===== src/rtl/differentiator_pkg.sv =====
// Shared widths, clamp limits and FSM encoding for the sample differentiator.
package differentiator_pkg;
  localparam int W_DEF   = 18;
  localparam int DTW_DEF = 4;

  localparam int SAT_MAX = (2 ** (W_DEF - 1)) - 1;
  localparam int SAT_MIN = -(2 ** (W_DEF - 1));

  typedef enum logic {
    PRIME = 1'b0,
    RUN   = 1'b1
  } state_t;
endpackage


===== src/rtl/differentiator_sat_shift.sv =====
// Combinational scale-and-clamp: value = clamp(diff <<< dt) into W signed bits.
module sat_shift
  import differentiator_pkg::*;
#(
  parameter int W   = W_DEF,
  parameter int DTW = DTW_DEF
) (
  input  logic signed [W:0]     diff,
  input  logic        [DTW-1:0] dt,
  output logic signed [W-1:0]   value,
  output logic                  sat
);
  // Wide enough that the largest shift of a W+1 bit difference never overflows.
  localparam int SW = W + (2 ** DTW);
  localparam logic signed [SW-1:0] HI = {{(SW - W + 1){1'b0}}, {(W - 1){1'b1}}};
  localparam logic signed [SW-1:0] LO = {{(SW - W + 1){1'b1}}, {(W - 1){1'b0}}};

  logic signed [SW-1:0] scaled;

  always_comb begin
    scaled = SW'(diff) <<< dt;
    value  = scaled[W-1:0];
    sat    = 1'b0;
    if (scaled > HI) begin
      value = HI[W-1:0];
      sat   = 1'b1;
    end else if (scaled < LO) begin
      value = LO[W-1:0];
      sat   = 1'b1;
    end
  end
endmodule


===== src/rtl/differentiator.sv =====
// First-difference differentiator with dt shift scaling, saturation and valid/ready flow control.
module differentiator
  import differentiator_pkg::*;
#(
  parameter int W   = W_DEF,
  parameter int DTW = DTW_DEF
) (
  input  logic                  clock,
  input  logic                  reset_n,
  input  logic                  restart,
  input  logic        [DTW-1:0] dt,
  input  logic signed [W-1:0]   x,
  input  logic                  in_valid,
  output logic                  in_ready,
  output logic signed [W-1:0]   dxdt,
  output logic                  sat,
  output logic                  out_valid,
  input  logic                  out_ready
);
  state_t              state_q, state_d;
  logic signed [W-1:0] x_prev_q, x_prev_d;
  logic signed [W-1:0] dxdt_q, dxdt_d;
  logic                sat_q, sat_d;
  logic                out_valid_q, out_valid_d;

  logic signed [W:0]   diff;
  logic signed [W-1:0] shift_value;
  logic                shift_sat;
  logic                accept;

  assign in_ready  = (!out_valid_q || out_ready) && !restart;
  assign accept    = in_valid && in_ready;
  assign diff      = $signed({x[W-1], x}) - $signed({x_prev_q[W-1], x_prev_q});
  assign dxdt      = dxdt_q;
  assign sat       = sat_q;
  assign out_valid = out_valid_q;

  sat_shift #(.W(W), .DTW(DTW)) u_sat_shift (
    .diff  (diff),
    .dt    (dt),
    .value (shift_value),
    .sat   (shift_sat)
  );

  always_comb begin
    state_d     = state_q;
    x_prev_d    = x_prev_q;
    dxdt_d      = dxdt_q;
    sat_d       = sat_q;
    out_valid_d = out_valid_q && !out_ready;
    if (restart) begin
      // Re-prime wins over any accept; a pending output is dropped.
      state_d     = PRIME;
      x_prev_d    = '0;
      out_valid_d = 1'b0;
    end else if (accept) begin
      x_prev_d = x;
      if (state_q == PRIME) begin
        state_d = RUN;
      end else begin
        dxdt_d      = shift_value;
        sat_d       = shift_sat;
        out_valid_d = 1'b1;
      end
    end
  end

  always_ff @(posedge clock or negedge reset_n) begin
    if (!reset_n) begin
      state_q     <= PRIME;
      x_prev_q    <= '0;
      dxdt_q      <= '0;
      sat_q       <= 1'b0;
      out_valid_q <= 1'b0;
    end else begin
      state_q     <= state_d;
      x_prev_q    <= x_prev_d;
      dxdt_q      <= dxdt_d;
      sat_q       <= sat_d;
      out_valid_q <= out_valid_d;
    end
  end
endmodule


===== config.mk =====
export PLATFORM = ihp-sg13g2
export DESIGN_NAME = differentiator
export DESIGN_NICKNAME = d
export VERILOG_FILES = /design/src/rtl/differentiator_pkg.sv /design/src/rtl/differentiator_sat_shift.sv /design/src/rtl/differentiator.sv
export SDC_FILE = /design/constraint.sdc
export NUM_CORES = 1
export LEC_CHECK = 0
export BUFFER_PORTS_ARGS = -buffer_cell sg13g2_buf_2
export CAP_MARGIN = 20
export CORE_ASPECT_RATIO = 1.2
export CORE_MARGIN = 25
export CORE_UTILIZATION = 40
export CTS_CLUSTER_DIAMETER = 80
export CTS_CLUSTER_SIZE = 6
export DETAILED_ROUTE_END_ITERATION = 8
export PLACE_DENSITY = 0.71
export SYNTH_ARGS = -nofsm -noshare
export SYNTH_HDL_FRONTEND = slang
export SYNTH_HIERARCHICAL = 1
export SYNTH_SLANG_ARGS = --single-unit

===== constraint.sdc =====
create_clock -name clock -period 2.8 [get_ports clock]
set_input_delay 0.56 -clock clock [delete_from_list [all_inputs] [get_ports clock]]
set_output_delay 0.56 -clock clock [all_outputs]
set_load 0.05 [all_outputs]

== Word level (Yosys, flattened, before mapping) ==
Cells that the tools add are included.

* Equal/unequal tests: 0
* Div/mod/pow operators: 0
* Order comparisons: 2
* Multipliers: 0
* Bitwise operators: 1
* Add/subtract/negate cells: 1
* Reductions and logical operators: 9
* Multiplexer cells: 11
* Shift-type cells: 1

{| class="wikitable"
|+ Operators with widths
! operator !! number
|-
| 2-to-1 mux 18 bit || 4
|-
| greater-than comparator 34 x 18 -> 1 bit, second input constant || 1
|-
| less-than comparator 34 x 18 -> 1 bit, second input constant || 1
|-
| <<< shifter 19 x 4 -> 34 bit || 1
|-
| subtractor 18 x 18 -> 19 bit || 1
|-
| 2-to-1 mux 1 bit || 7
|-
| logical AND 1 bit || 3
|-
| logical NOT 1 bit || 3
|-
| AND reduction 3 bit || 1
|-
| nonzero test 2 bit || 1
|-
| logical OR 1 bit || 1
|-
| inverter 1 bit || 1
|}

* Output and inout bits: 21
* Bits in writable memories: 0
* Bits in latches: 0
* Memory bits (read-only): 0
* Logic and storage cells: 30
* Bits in registers: 39
* Memories: 0

== Longest topological paths before layout ==
Gate-level depths: netlist of run 1.

* Word-level depth: 6
* Mapped depth: 18
* Gate-level depth less buffers: 17

== By module ==
Netlist of run 1, hierarchy kept.

{| class="wikitable"
|+ By module, submodules not included
! module !! cells each !! area an instance (um^2) !! times used
|-
| differentiator || 254 || 4,278.3 || 1
|-
| sat_shift || 172 || 2,307.7 || 1
|}

== Worst setup path after synthesis of run 1 ==
OpenSTA, ideal clock, no wires.

* Path kind: in2reg
* Start: in x[9]
* End: reg dxdt_q[2], in the netlist dxdt[2]
* Data required time: 2.677 ns
* Arrival: 2.825 ns
* Path slack: -0.149 ns
* Library setup time: 0.123 ns
* Cell stages on the path: 18
* Path through: nor2b_1 > nand2b_2 > nor4_2 > nor2b_1 > nand4_1 > a22oi_1 > nor3_1 > o21ai_1 > a21oi_1 > mux4_1 > mux2_1 > nand2_1 > nand4_1 > nor4_2 > a21o_1 > buf_8 > o21ai_1 > mux2_1

* Longest elaborated chain between the ends: 5

{| class="wikitable"
|+ Ends and longest elaborated chain
! item !! line !! text
|-
| from (decl) || differentiator.sv:12 || <nowiki>input logic signed [W-1:0] x,</nowiki>
|-
| subtractor 18 x 18 -> 19 bit (*) || differentiator.sv:33 || <nowiki>assign diff = $signed({x[W-1], x}) - $signed({x_prev_q[W-1], x_prev_q});</nowiki>
|-
| named net diff[18] || differentiator.sv:26 || <nowiki>logic signed [W:0] diff;</nowiki>
|-
| <<< shifter 19 x 4 -> 34 bit (*) || differentiator_sat_shift.sv:21 || <nowiki>scaled = SW'(diff) <<< dt;</nowiki>
|-
| less-than comparator 34 x 18 -> 1 bit || differentiator_sat_shift.sv:27 || <nowiki>end else if (scaled < LO) begin</nowiki>
|-
| 2-to-1 mux 18 bit || differentiator_sat_shift.sv:27 ||
|-
| 2-to-1 mux 18 bit (*) || differentiator_sat_shift.sv:24 || <nowiki>if (scaled > HI) begin</nowiki>
|-
| named net shift_value[2] || differentiator.sv:27 || <nowiki>logic signed [W-1:0] shift_value;</nowiki>
|-
| to (signal assigned) || differentiator.sv:78 || <nowiki>dxdt_q <= dxdt_d;</nowiki>
|-
| to (decl) || differentiator.sv:22 || <nowiki>logic signed [W-1:0] dxdt_q, dxdt_d;</nowiki>
|}

Mark *: on every way through the listed nets, which the timed path passes. The rest lies on a longest branch.
A chain may end at the register's enable or synchronous reset.

== Final worst setup path of run 1 ==
* Start: in x[0]
* End: reg dxdt_q[11], in the netlist dxdt[11]

Same word-level chain as after synthesis.

==> metrics.csv, run 1 <==
stage,metric,value,unit
setup_path,crit start category,primary input,
synthesis,post-synth top area cell,dfrbpq_1,
setup_path,"delay-heaviest family, CP",compound AO/OA/AOI/OAI gates,
die,I/O pins,48,
setup_path,Crit path arrival time,3.07,ns
global_routing,number of global-route vias before repair,3539,
sta,Fin. Hold Viols,0,
outcome,failing checks,setup timing,
route,DRC viols,0,
cts,hold buffer count at cts,0,
route,wire per inst,23.0,um
sta,RSZ-0062 raised after global routing,yes,
synthesis,Synth Net Count,453,
synthesis,register area share after synthesis,29.0,%
setup_path,Crit Path Class,in -> reg,
sta,Tmin final,2.96,ns
sta,max-fanout violation count,0,
die,Tap Cells,0,
synthesis,Mapped Area,0.00659,mm^2
route,final wirelength,14000,um
power,Pleak,526,nW
synthesis,most area-consuming cells after synthesis,"dfrbpq_1 29%, mux2_1 15%, mux4_1 8.1%",
final_layout,fill count,951,
route,DRT Pass-1 Iters,4,
synthesis,Netlist cell types,32,
cts,root buffer selected by CTS,buf_4,
synthesis,cell count after synthesis,426,
synthesis,top_reg_cell synth,dfrbpq_1,
route,Post-DRT Antenna Nets,0,
sta,PnR worst setup slack,-0.162,ns
synthesis,top-count cell post-synth,mux2_1,
synthesis,#FFs+latches synth,39,
setup_path,CP endpoint kind,flip-flop,
global_routing,GRT Util Overall,5.81,%
sta,period utilization,106,%
synthesis,synth warn,4,
die,initial core utilization,41.5,%
final_layout,Layout area overhead,23.0,%
setup_path,"slowest stage delay, CP",0.22,ns
setup_path,cells along the critical path,buf_16 > nand2b_2 > a221oi_1 > o21ai_1 > a21o_1 > and3_1 > a221oi_1 > a21oi_2 > o21ai_1 > xnor2_1 > buf_1 > mux4_1 > buf_2 > mux4_1 > nor4_2 > a21o_1 > buf_2 > o21ai_1 > mux2_1,
final_layout,Nets,637,
setup_path,Critical Path RT,2.91,ns
outcome,status,"finished, violations left",
die,Core Area,0.0159,mm^2
cts,# H-tree levels,3,
synthesis,Synth top area share,29.0,%
die,die height,191,um
sta,WHS,0.298,ns
min_path,min-delay worst type,reg -> reg,
cts,Clock Sinks,39,
setup_path,worst path bufs/invs,4,
synthesis,commonest cells in the netlist,"55 x mux2_1, 51 x o21ai_1, 39 x dfrbpq_1, 26 x nor2_1, 25 x inv_1",
final_layout,share of layout cells above drive strength 1,14.3,%
global_routing,largest net degree at the start of global routing,9,
setup_path,crit path max fanout,4,
global_routing,GR Overflow Total,0,
job,total of max-cap violations,0,
cts,later-pin clock latency in the skew report,0.23,ns
route,Via Count,3740,
sta,setup TNS,-2.24,ns
sta,Worst Max-Slew Pin Slew,0.356,ns
cts,Num CTS Buffers,9,
synthesis,post-synthesis area per instance,15.5,um^2
place,Port Buffers,47,
route,DR iter-0 viols,256,
sta,clk_skew,0.00774,ns
setup_path,CP most frequent cell,o21ai_1,
sta,Slew headroom,85.8,%
global_routing,first-pass GRT wire length,21800,um
power,Peak VDD IR,0.00391,V
cts,CTS tree,done,
die,Row Count,36,
final_layout,Inserted Diodes,0,
sta,Max Slew Vio Count,0,
setup_path,"slowest stage cell, crit path",mux4_1,
place,Detailed Place HPWL,11100,um
cts,Clock Pin Slew Worst Setup and Hold Paths,0.04,ns
route,drt via density,6.14,
global_routing,initial antenna violation count,0,
die,Die Span X,167,um
sta,# setup viols final,18,
sta,Max Clk Rate,0.338,GHz
power,P per Cell Area,255,mW/mm^2
die,Die ar.,0.0319,mm^2
cts,clock tree buffer depth,2,
place,global placement routability congestion,0.503,
==> per-layer routing <==
| layer | wire length (um) | share of wire (%) | track usage [%] |
|---|---|---|---|
| Metal2 | 7860 | 56 | 16.0 |
| Metal3 | 5380 | 38 | 8.18 |
| Metal4 | 735 | 5.3 | 0 |
| Metal5 | 0 | 0 | 0 |
==> layout by cell type (no fill, tap or decap), types with 16 or more instances in the layout <==
master / synthesis / layout
buf_1: 16 / 132
buf_2: 2 / 59
dfrbpq_1: 39 / 39
inv_1: 25 / 26
mux2_1: 55 / 55
nand2_1: 24 / 23
nand2b_1: 18 / 18
nand3_1: 16 / 16
nor2_1: 26 / 25
nor2b_1: 20 / 19
o21ai_1: 51 / 51
xnor2_1: 19 / 19
==> registers in the layout (all words and copies together), names as in the netlist <==
name and cells:
dxdt 18, state_q 1, sat 1, x_prev_q 18, out_valid 1
==> what timing repair did <==
action / in CTS / in global routing
endpoints found under the setup margin: 18 / 18
pin swaps: 16 / 14
setup buffers: 24 / 5
resized for setup: 9 / 7
==> cell type report <==
type / count / area, um^2 / share of cell area (%)
inverter: 25 / 136 / 1.68
sequential: 39 / 1910 / 23.6
clock inverter: 1 / 5.44 / 0.0672
timing repair buffer: 196 / 1640 / 20.2
clock buffer: 9 / 131 / 1.61
multi-input combinational: 339 / 4280 / 52.9
==> metrics by stage <==
step                area [um^2]  power [W]  instances  utilization, %  setup slack, ns
floorplan                  6590    0.00150        426               -           -0.114
global placement           7650    0.00175        571            48.2           -0.324
detailed placement         7650    0.00177        571            48.2           -0.401
CTS                        8020    0.00206        604            50.5           -0.107
global route               8100    0.00218        609            51.0           -0.318
finish                     8100    0.00207        609            51.0           -0.162
==> path summary, 6_finish.rpt <==
check,start,end,slack [ns],cells after the start
min in group asynchronous,reset_n,x_prev_q[2]$_DFFE_PN0P_,0.56,1
max in group asynchronous,reset_n,dxdt[12]$_DFFE_PN0P_,1.69,3
setup / recovery,x[0],dxdt[11]$_DFFE_PN0P_,-0.16,19
hold / removal,state_q$_DFFE_PN0P_,state_q$_DFFE_PN0P_,0.30,2
hold reg to reg,state_q$_DFFE_PN0P_,state_q$_DFFE_PN0P_,0.30,2
setup reg to reg,x_prev_q[7]$_DFFE_PN0P_,dxdt[11]$_DFFE_PN0P_,0,19
==> worst register-to-register path: stages (launching register included) <==
cell	delay, ns
dfrbpq_1	0.23
nor2b_1	0.17
o21ai_1	0.10
a221oi_1	0.16
nor3_2	0.08
nor4_2	0.14
buf_1	0.11
a21oi_1	0.08
buf_1	0.10
o21ai_1	0.11
xnor2_1	0.21
mux4_1	0.30
buf_1	0.11
nand4_1	0.11
o21ai_1	0.08
nand4_1	0.15
buf_4	0.11
and2_2	0.10
o21ai_1	0.11
mux2_1	0.12
==> cells by family after synthesis <==
logic type | after synthesis | synth area share [%]
and+or+nand+nor | 153 | 21.5
AOI/OAI and AO/OA | 90 | 13.7
muxes | 69 | 23.3
buffers and inverters | 48 | 6.56
DFF | 39 | 29.0
xor gates and xnor gates | 27 | 5.95
==> power breakdown <==
part | internal, W | switching, W
clock | 0.000119 | 0.000137
combinational | 0.000393 | 0.000486
sequential | 0.000889 | 0.0000404
total | 0.00140 | 0.000664
(Power assumes the default switching activity.)
==> run 2: changes to the inputs <==
--- a/config.mk
+++ b/config.mk
@@ -13,7 +13,7 @@
 export CTS_CLUSTER_DIAMETER = 80
 export CTS_CLUSTER_SIZE = 6
 export DETAILED_ROUTE_END_ITERATION = 8
-export PLACE_DENSITY = 0.71
+export PLACE_DENSITY = 0.69
 export SYNTH_ARGS = -nofsm -noshare
 export SYNTH_HDL_FRONTEND = slang
 export SYNTH_HIERARCHICAL = 1
==> constraint.sdc (replaced) <==
create_clock -name clock -period 3.3 [get_ports clock]
set_input_delay 0.66 -clock clock [delete_from_list [all_inputs] [get_ports clock]]
set_output_delay 0.66 -clock clock [all_outputs]
set_load 0.05 [all_outputs]
==> run 2 against run 1 <==
  * The flow now finishes without violations
  * Critical endpoint is now dxdt[14]$_DFFE_PN0P_
  * Clock skew is 0.0019 ns higher
  * Cell count is 12% lower
  * First-iteration DRC count is 25% lower
  * Via count is 9.0% lower
  * Register-to-register slack better by 0.51 ns
  * Setup slack better by 0.40 ns
  * Non-clock buffer count is 76 lower
  * Largest power group unchanged
  * Wire length is 5.6% lower
  * Sequential power is 15% lower
  * Clock power is 18% lower
==> metrics.csv, run 2 (synthesis gave the netlist of run 1 again) <==
stage,metric,value,unit,change
outcome,status,"finished, final reports clean",,"was finished, violations left"
final_layout,Layout area overhead,13.1,%,was 23.0%
setup_path,crit start category,primary input,,unchanged
place,Detailed Place HPWL,10700,um,was 11100 um
sta,Fin. Hold Viols,0,,unchanged
global_routing,first-pass GRT wire length,20700,um,was 21800 um
setup_path,capturing point of the worst reg2reg path,dxdt[14]$_DFFE_PN0P_,,was dxdt[11]$_DFFE_PN0P_
min_path,Hold Startpoint,state_q$_DFFE_PN0P_,,unchanged
setup_path,Crit Path Class,in -> reg,,unchanged
final_layout,"commonest non-fill, non-tap cell in the layout",buf_1,,unchanged
setup_path,CP endpoint kind,flip-flop,,unchanged
route,wire per inst,24.8,um,was 23.0 um
setup_path,CP most frequent cell,o21ai_1,,unchanged
cts,Clock Pin Slew Worst Setup and Hold Paths,0.04,ns,about the same
cts,Clock Sinks,39,,unchanged
sta,Max Slew Vio Count,0,,unchanged
cts,# H-tree levels,3,,unchanged
power,Pleak,559,nW,was 526 nW
sta,Max Clk Rate,0.326,GHz,
cts,CTS tree,done,,unchanged
die,die height,191,um,unchanged
route,drt via density,6.38,,was 6.14
cts,Num CTS Buffers,9,,unchanged
global_routing,initial antenna violation count,0,,unchanged
sta,period utilization,92.9,%,
place,global placement routability congestion,0.506,,was 0.503
final_layout,fill count,987,,was 951
setup_path,cells along the critical path,buf_2 > nand2b_2 > a221oi_1 > o21ai_1 > a21o_1 > and3_1 > a221oi_1 > a21oi_2 > o21ai_1 > xnor2_1 > mux4_1 > buf_1 > buf_1 > o21ai_1 > o21ai_1 > nand4_1 > buf_2 > buf_1 > o21ai_1 > and2_1 > mux2_1,,was buf_16 > nand2b_2 > a221oi_1 > o21ai_1 > a21o_1 > and3_1 > a221oi_1 > a21oi_2 > o21ai_1 > xnor2_1 > buf_1 > mux4_1 > buf_2 > mux4_1 > nor4_2 > a21o_1 > buf_2 > o21ai_1 > mux2_1
route,wl on Metal2,7110,um,was 7860 um
die,Die ar.,0.0319,mm^2,unchanged
route,Metal3 Routed Length,5340,um,was 5380 um
setup_path,"slowest stage delay, CP",0.28,ns,was 0.22 ns
setup_path,crit path max fanout,5,,was 4
setup_path,Worst R2R Path Depth,20,,was 19
route,DRT Pass-1 Iters,5,,was 4
sta,clk_skew,0.00961,ns,was 0.00774 ns
final_layout,Inserted Diodes,0,,unchanged
sta,# setup viols final,0,,was 18
route,Post-DRT Antenna Nets,0,,unchanged
setup_path,Crit path arrival time,3.19,ns,was 3.07 ns
power,total design power,0.00168,W,was 0.00207 W
setup_path,FF-to-FF setup slack,0.51,ns,was 0 ns
sta,max-fanout violation count,0,,unchanged
die,Core Area,0.0159,mm^2,unchanged
final_layout,Nets,561,,was 637
global_routing,largest net degree at the start of global routing,9,,unchanged
cts,clock tree buffer depth,2,,unchanged
power,P per Cell Area,226,mW/mm^2,was 255 mW/mm^2
setup_path,Critical Path RT,3.42,ns,was 2.91 ns
die,Tap Cells,0,,unchanged
sta,Worst Max-Slew Pin Slew,0.340,ns,was 0.356 ns
sta,Slew headroom,86.5,%,was 85.8%
cts,hold buffer count at cts,0,,unchanged
route,Metal4 wire length,742,um,was 735 um
route,final wirelength,13200,um,was 14000 um
cts,later-pin clock latency in the skew report,0.24,ns,was 0.23 ns
min_path,hold path depth,2,,unchanged
setup_path,"slowest stage cell, crit path",mux4_1,,unchanged
global_routing,GR Overflow Total,0,,unchanged
route,DRC viols,0,,unchanged
die,initial core utilization,41.5,%,unchanged
die,I/O pins,48,,unchanged
final_layout,most frequent cells in the layout,"66 x buf_1, 55 x mux2_1, 52 x buf_2",,"was 132 x buf_1, 59 x buf_2, 55 x mux2_1"
cts,root buffer selected by CTS,buf_4,,unchanged
final_layout,area of the multi-input gates,0.00427,mm^2,was 0.00428 mm^2
final_layout,flip-flop and latch area,0.00191,mm^2,unchanged
sta,setup TNS,0,ns,was -2.24 ns
route,Via Count,3403,,was 3740
sta,Tmin final,3.06,ns,
min_path,min-delay worst type,reg -> reg,,unchanged
die,Die Span X,167,um,unchanged
place,Port Buffers,47,,unchanged
setup_path,Worst R2R Start,x_prev_q[1]$_DFFE_PN0P_,,was x_prev_q[7]$_DFFE_PN0P_
min_path,Hold Path End,state_q$_DFFE_PN0P_,,unchanged
final_layout,share of layout cells above drive strength 1,13.9,%,was 14.3%
global_routing,GRT Util Overall,5.55,%,was 5.81%
die,Row Count,36,,unchanged
route,DR iter-0 viols,193,,was 256
power,Peak VDD IR,0.00321,V,was 0.00391 V
global_routing,number of global-route vias before repair,3289,,was 3539
job,total of max-cap violations,0,,unchanged
==> run 2: worst max-delay path: cells and delay by family <==
kind            cells  cell delay, ns
buf+inv             5            0.47
mux                 2            0.37
simple gates        4            0.44
compound gates      9            1.08
xor+xnor            1            0.17
==> run 2: worst max-delay path by stage <==
stage | slack [ns] | endpoint | startpoint | cells after the start
2_1_floorplan | 0.25 | dxdt[2]$_DFFE_PN0P_ | x[9] | 18
3_3_place_gp | 0.05 | dxdt[15]$_DFFE_PN0P_ | x[1] | 19
3_5_place_dp | -0.02 | dxdt[12]$_DFFE_PN0P_ | x[1] | 19
4_1_cts | 0.22 | dxdt[12]$_DFFE_PN0P_ | x[1] | 19
5_1_grt | -0.009 | dxdt[12]$_DFFE_PN0P_ | x[0] | 20
6_report | 0.24 | dxdt[14]$_DFFE_PN0P_ | x[0] | 21
==> run 2: metal layers <==
layer	track usage [%]	vias to the layer above	part of all wire (%)
Metal3	8.16	151	40
Metal4	0.0985	0	5.6
Metal5	0	-	0
Metal1	-	1777	-
Metal2	14.7	1475	54
==> run 2: what timing repair did <==
action                                 CTS  global route
setup buffers                            0            22
endpoints found under the hold margin    0             0
gates resized for setup                  0             6
setup endpoints to repair                0             5
==> run 2: report_power, final <==
part / switching, W / total (W) / internal, W
logic: 0.000393 / 0.000682 / 0.000288
clock network: 0.000110 / 0.000211 / 0.000101
registers: 0.0000325 / 0.000787 / 0.000755
==> run 2: final cells by class <==
cell class / instances / share of cell area, %
inverter: 25 / 1.83
clock inverter: 1 / 0.0731
multi-input combinational: 339 / 57.4
timing repair buffer: 120 / 13.3
clock buffer: 9 / 1.75
sequential: 39 / 25.7
==> run 2: metrics by stage <==
stage	utilization (%)	hold WS [ns]	cells	cell area, um^2	worst slack [ns]
finish	46.9	0.308	533	7450	0.236
global route	46.9	0.325	533	7450	-0.00904
CTS	45.7	0.310	511	7250	0.224
detailed placement	44.8	0.296	501	7110	-0.0245
global placement	44.8	0.281	501	7110	0.0497
floorplan	-	0.269	426	6590	0.251
==> run 3: changes to the inputs <==
--- a/config.mk
+++ b/config.mk
@@ -9,11 +9,11 @@
 export CAP_MARGIN = 20
 export CORE_ASPECT_RATIO = 1.2
 export CORE_MARGIN = 25
-export CORE_UTILIZATION = 40
+export CORE_UTILIZATION = 50
 export CTS_CLUSTER_DIAMETER = 80
 export CTS_CLUSTER_SIZE = 6
 export DETAILED_ROUTE_END_ITERATION = 8
-export PLACE_DENSITY = 0.69
+export PLACE_DENSITY = 0.81
 export SYNTH_ARGS = -nofsm -noshare
 export SYNTH_HDL_FRONTEND = slang
 export SYNTH_HIERARCHICAL = 1
==> run 3 against run 2 <==
  * Utilization grew 12 points
  * Via count shrank 1.3%
  * Critical path type unchanged
  * Sequential power is essentially flat
  * Global-route usage grew 0.77 points
  * Sequential share of layout area grew 0.28 points
  * Die area shrank 15%
==> metrics.csv, run 3 (synthesis gave the netlist of run 1 again) <==
stage,metric,value,unit,change
outcome,status,"finished, final reports clean",,unchanged
sta,Fin. Hold Viols,0,,unchanged
die,Die ar.,0.0272,mm^2,was 0.0319 mm^2
place,placed cells,496,,was 501
power,Pint,0.00113,W,was 0.00114 W
sta,period utilization,94.6,%,was 92.9%
power,P per Cell Area,225,mW/mm^2,was 226 mW/mm^2
min_path,Hold Startpoint,state_q$_DFFE_PN0P_,,unchanged
route,DR iter-0 viols,229,,was 193
route,Metal4 wire length,883,um,was 742 um
sta,Tmin final,3.12,ns,was 3.06 ns
global_routing,number of global-route vias before repair,3281,,was 3289
final_layout,area of the multi-input gates,0.00426,mm^2,was 0.00427 mm^2
setup_path,crit start category,primary input,,unchanged
route,drt via density,6.47,,was 6.38
power,combinational power share,39.9,%,was 40.6%
cts,Clock Pin Slew Worst Setup and Hold Paths,0.04,ns,about the same
final_layout,flip-flop and latch area,0.00191,mm^2,unchanged
power,Net Sw Frac,31.7,%,was 31.9%
place,global placement routability congestion,0.500,,was 0.506
final_layout,Layout area overhead,11.8,%,was 13.1%
power,total design power,0.00166,W,was 0.00168 W
final_layout,Nets,547,,was 561
die,I/O pins,48,,unchanged
global_routing,initial antenna violation count,0,,unchanged
route,wire per inst,24.5,um,was 24.8 um
power,Sequential Power Share,47.6,%,was 46.9%
route,final wirelength,12700,um,was 13200 um
die,Die Span X,155,um,was 167 um
setup_path,Crit path arrival time,3.23,ns,was 3.19 ns
cts,later-pin clock latency in the skew report,0.23,ns,was 0.24 ns
setup_path,Worst R2R Start,x_prev_q[1]$_DFFE_PN0P_,,unchanged
power,Peak VDD IR,0.00260,V,was 0.00321 V
final_layout,Inserted Diodes,0,,unchanged
sta,clk_skew,0.00843,ns,was 0.00961 ns
sta,Max Slew Vio Count,0,,unchanged
global_routing,largest net degree at the start of global routing,9,,unchanged
route,DRT Pass-1 Iters,4,,was 5
cts,clock tree buffer depth,2,,unchanged
setup_path,CP endpoint kind,flip-flop,,unchanged
cts,Num CTS Buffers,9,,unchanged
final_layout,most frequent cells in the layout,"56 x buf_1, 55 x mux2_1, 51 x o21ai_1",,"was 66 x buf_1, 55 x mux2_1, 52 x buf_2"
final_layout,share of layout cells above drive strength 1,13.1,%,was 13.9%
sta,# setup viols final,0,,unchanged
final_layout,Non-Filler Instances,519,,was 533
setup_path,Setup crit start,x[0],,unchanged
sta,Slew headroom,84.2,%,was 86.5%
die,Core Area,0.0126,mm^2,was 0.0159 mm^2
place,Port Buffers,47,,unchanged
setup_path,crit path max fanout,6,,was 5
route,wl on Metal2,6700,um,was 7110 um
cts,hold buffer count at cts,0,,unchanged
route,Via Count,3358,,was 3403
global_routing,GR Overflow Total,0,,unchanged
job,total of max-cap violations,0,,unchanged
sta,setup TNS,0,ns,unchanged
cts,CTS tree,done,,unchanged
setup_path,Crit Path Class,in -> reg,,unchanged
setup_path,Critical Path RT,3.41,ns,was 3.42 ns
route,Max Used Layer,Metal4,,unchanged
die,Row Count,32,,was 36
place,Detailed Place HPWL,10400,um,was 10700 um
die,die height,176,um,was 191 um
min_path,min-delay worst type,reg -> reg,,unchanged
die,initial core utilization,52.3,%,was 41.5%
final_layout,fill count,711,,was 987
power,Clock Power Share,12.5,%,was 12.6%
route,Metal3 Routed Length,5120,um,was 5340 um
final_layout,fin util,58.5,%,was 46.9%
power,Pleak,362,nW,was 559 nW
sta,Max Clk Rate,0.320,GHz,was 0.326 GHz
sta,RSZ-0062 raised after global routing,yes,,
power,sw power,0.000526,W,was 0.000536 W
cts,Clock Sinks,39,,unchanged
cts,# H-tree levels,3,,unchanged
global_routing,GRT Util Overall,6.32,%,was 5.55%
global_routing,first-pass GRT wire length,20200,um,was 20700 um
final_layout,"commonest non-fill, non-tap cell in the layout",buf_1,,unchanged
cts,root buffer selected by CTS,buf_4,,unchanged
route,Post-DRT Antenna Nets,0,,unchanged
route,DRC viols,0,,unchanged
sta,max-fanout violation count,0,,unchanged
sta,Worst Max-Slew Pin Slew,0.396,ns,was 0.340 ns
die,Tap Cells,0,,unchanged
[run 3: cell count changes in the layout (fill, tap and decap cells not counted), sizes merged]
cell,previous run,this run
buf,129,115
[run 3: worst paths after layout]
check / to / slack [ns] / depth (start not counted)
hold reg to reg: state_q$_DFFE_PN0P_ / 0.30 / 2
hold / removal: state_q$_DFFE_PN0P_ / 0.30 / 2
min in group asynchronous: x_prev_q[8]$_DFFE_PN0P_ / 0.64 / 1
setup / recovery: dxdt[15]$_DFFE_PN0P_ / 0.18 / 19
setup reg to reg: dxdt[15]$_DFFE_PN0P_ / 0.49 / 18
max in group asynchronous: dxdt[3]$_DFFE_PN0P_ / 2.12 / 3
[run 3: what timing repair did]
item                                    4_1_cts  5_1_grt
endpoints found under the setup margin        0       18
gates resized for setup                       0        7
setup buffers                                 0       13
[run 3: layout make-up]
cell class                 instances  share of cell area, %
clock inverter                     1                 0.0739
inverter                          25                   1.85
sequential                        39                   25.9
timing repair buffer             106                   12.6
clock buffer                       9                   1.77
multi-input combinational        339                   57.8
[run 3: layer usage]
metal,track usage (%),up-vias
Metal1,-,1749
Metal2,16.8,1488
Metal3,9.31,121
Metal4,0,0
Metal5,0,-
[run 3: critical path: stages]
cell and delay [ns]:
buf_16 0.06, nand2b_2 0.12, a221oi_1 0.19, o21ai_1 0.12, a21o_1 0.16, and3_1 0.11
a221oi_1 0.17, a21oi_2 0.09, o21ai_1 0.12, xnor2_1 0.15, mux4_1 0.30, mux2_1 0.16
nand4_1 0.12, o21ai_1 0.08, nand4_1 0.17, buf_1 0.10, and2_2 0.09, o21ai_1 0.13
mux2_1 0.13
[run 3: through the flow]
stage                     area, um^2  setup WS [ns]  hold slack [ns]
final                           7370          0.177            0.301
after global routing            7370        -0.0354            0.322
after CTS                       7200          0.153            0.299
after detailed placement        7070        -0.0830            0.286
after global placement          7070         0.0150            0.284
after floorplan                 6590          0.251            0.269
[run 3: power groups by stage]
stage                     sequential, W  clock [W]  combinational (W)
after floorplan                0.000918          0           0.000358
after global placement         0.000797          0           0.000635
after detailed placement       0.000798          0           0.000649
after CTS                      0.000792   0.000213           0.000651
after global routing           0.000798   0.000231           0.000720
final                          0.000789   0.000207           0.000662
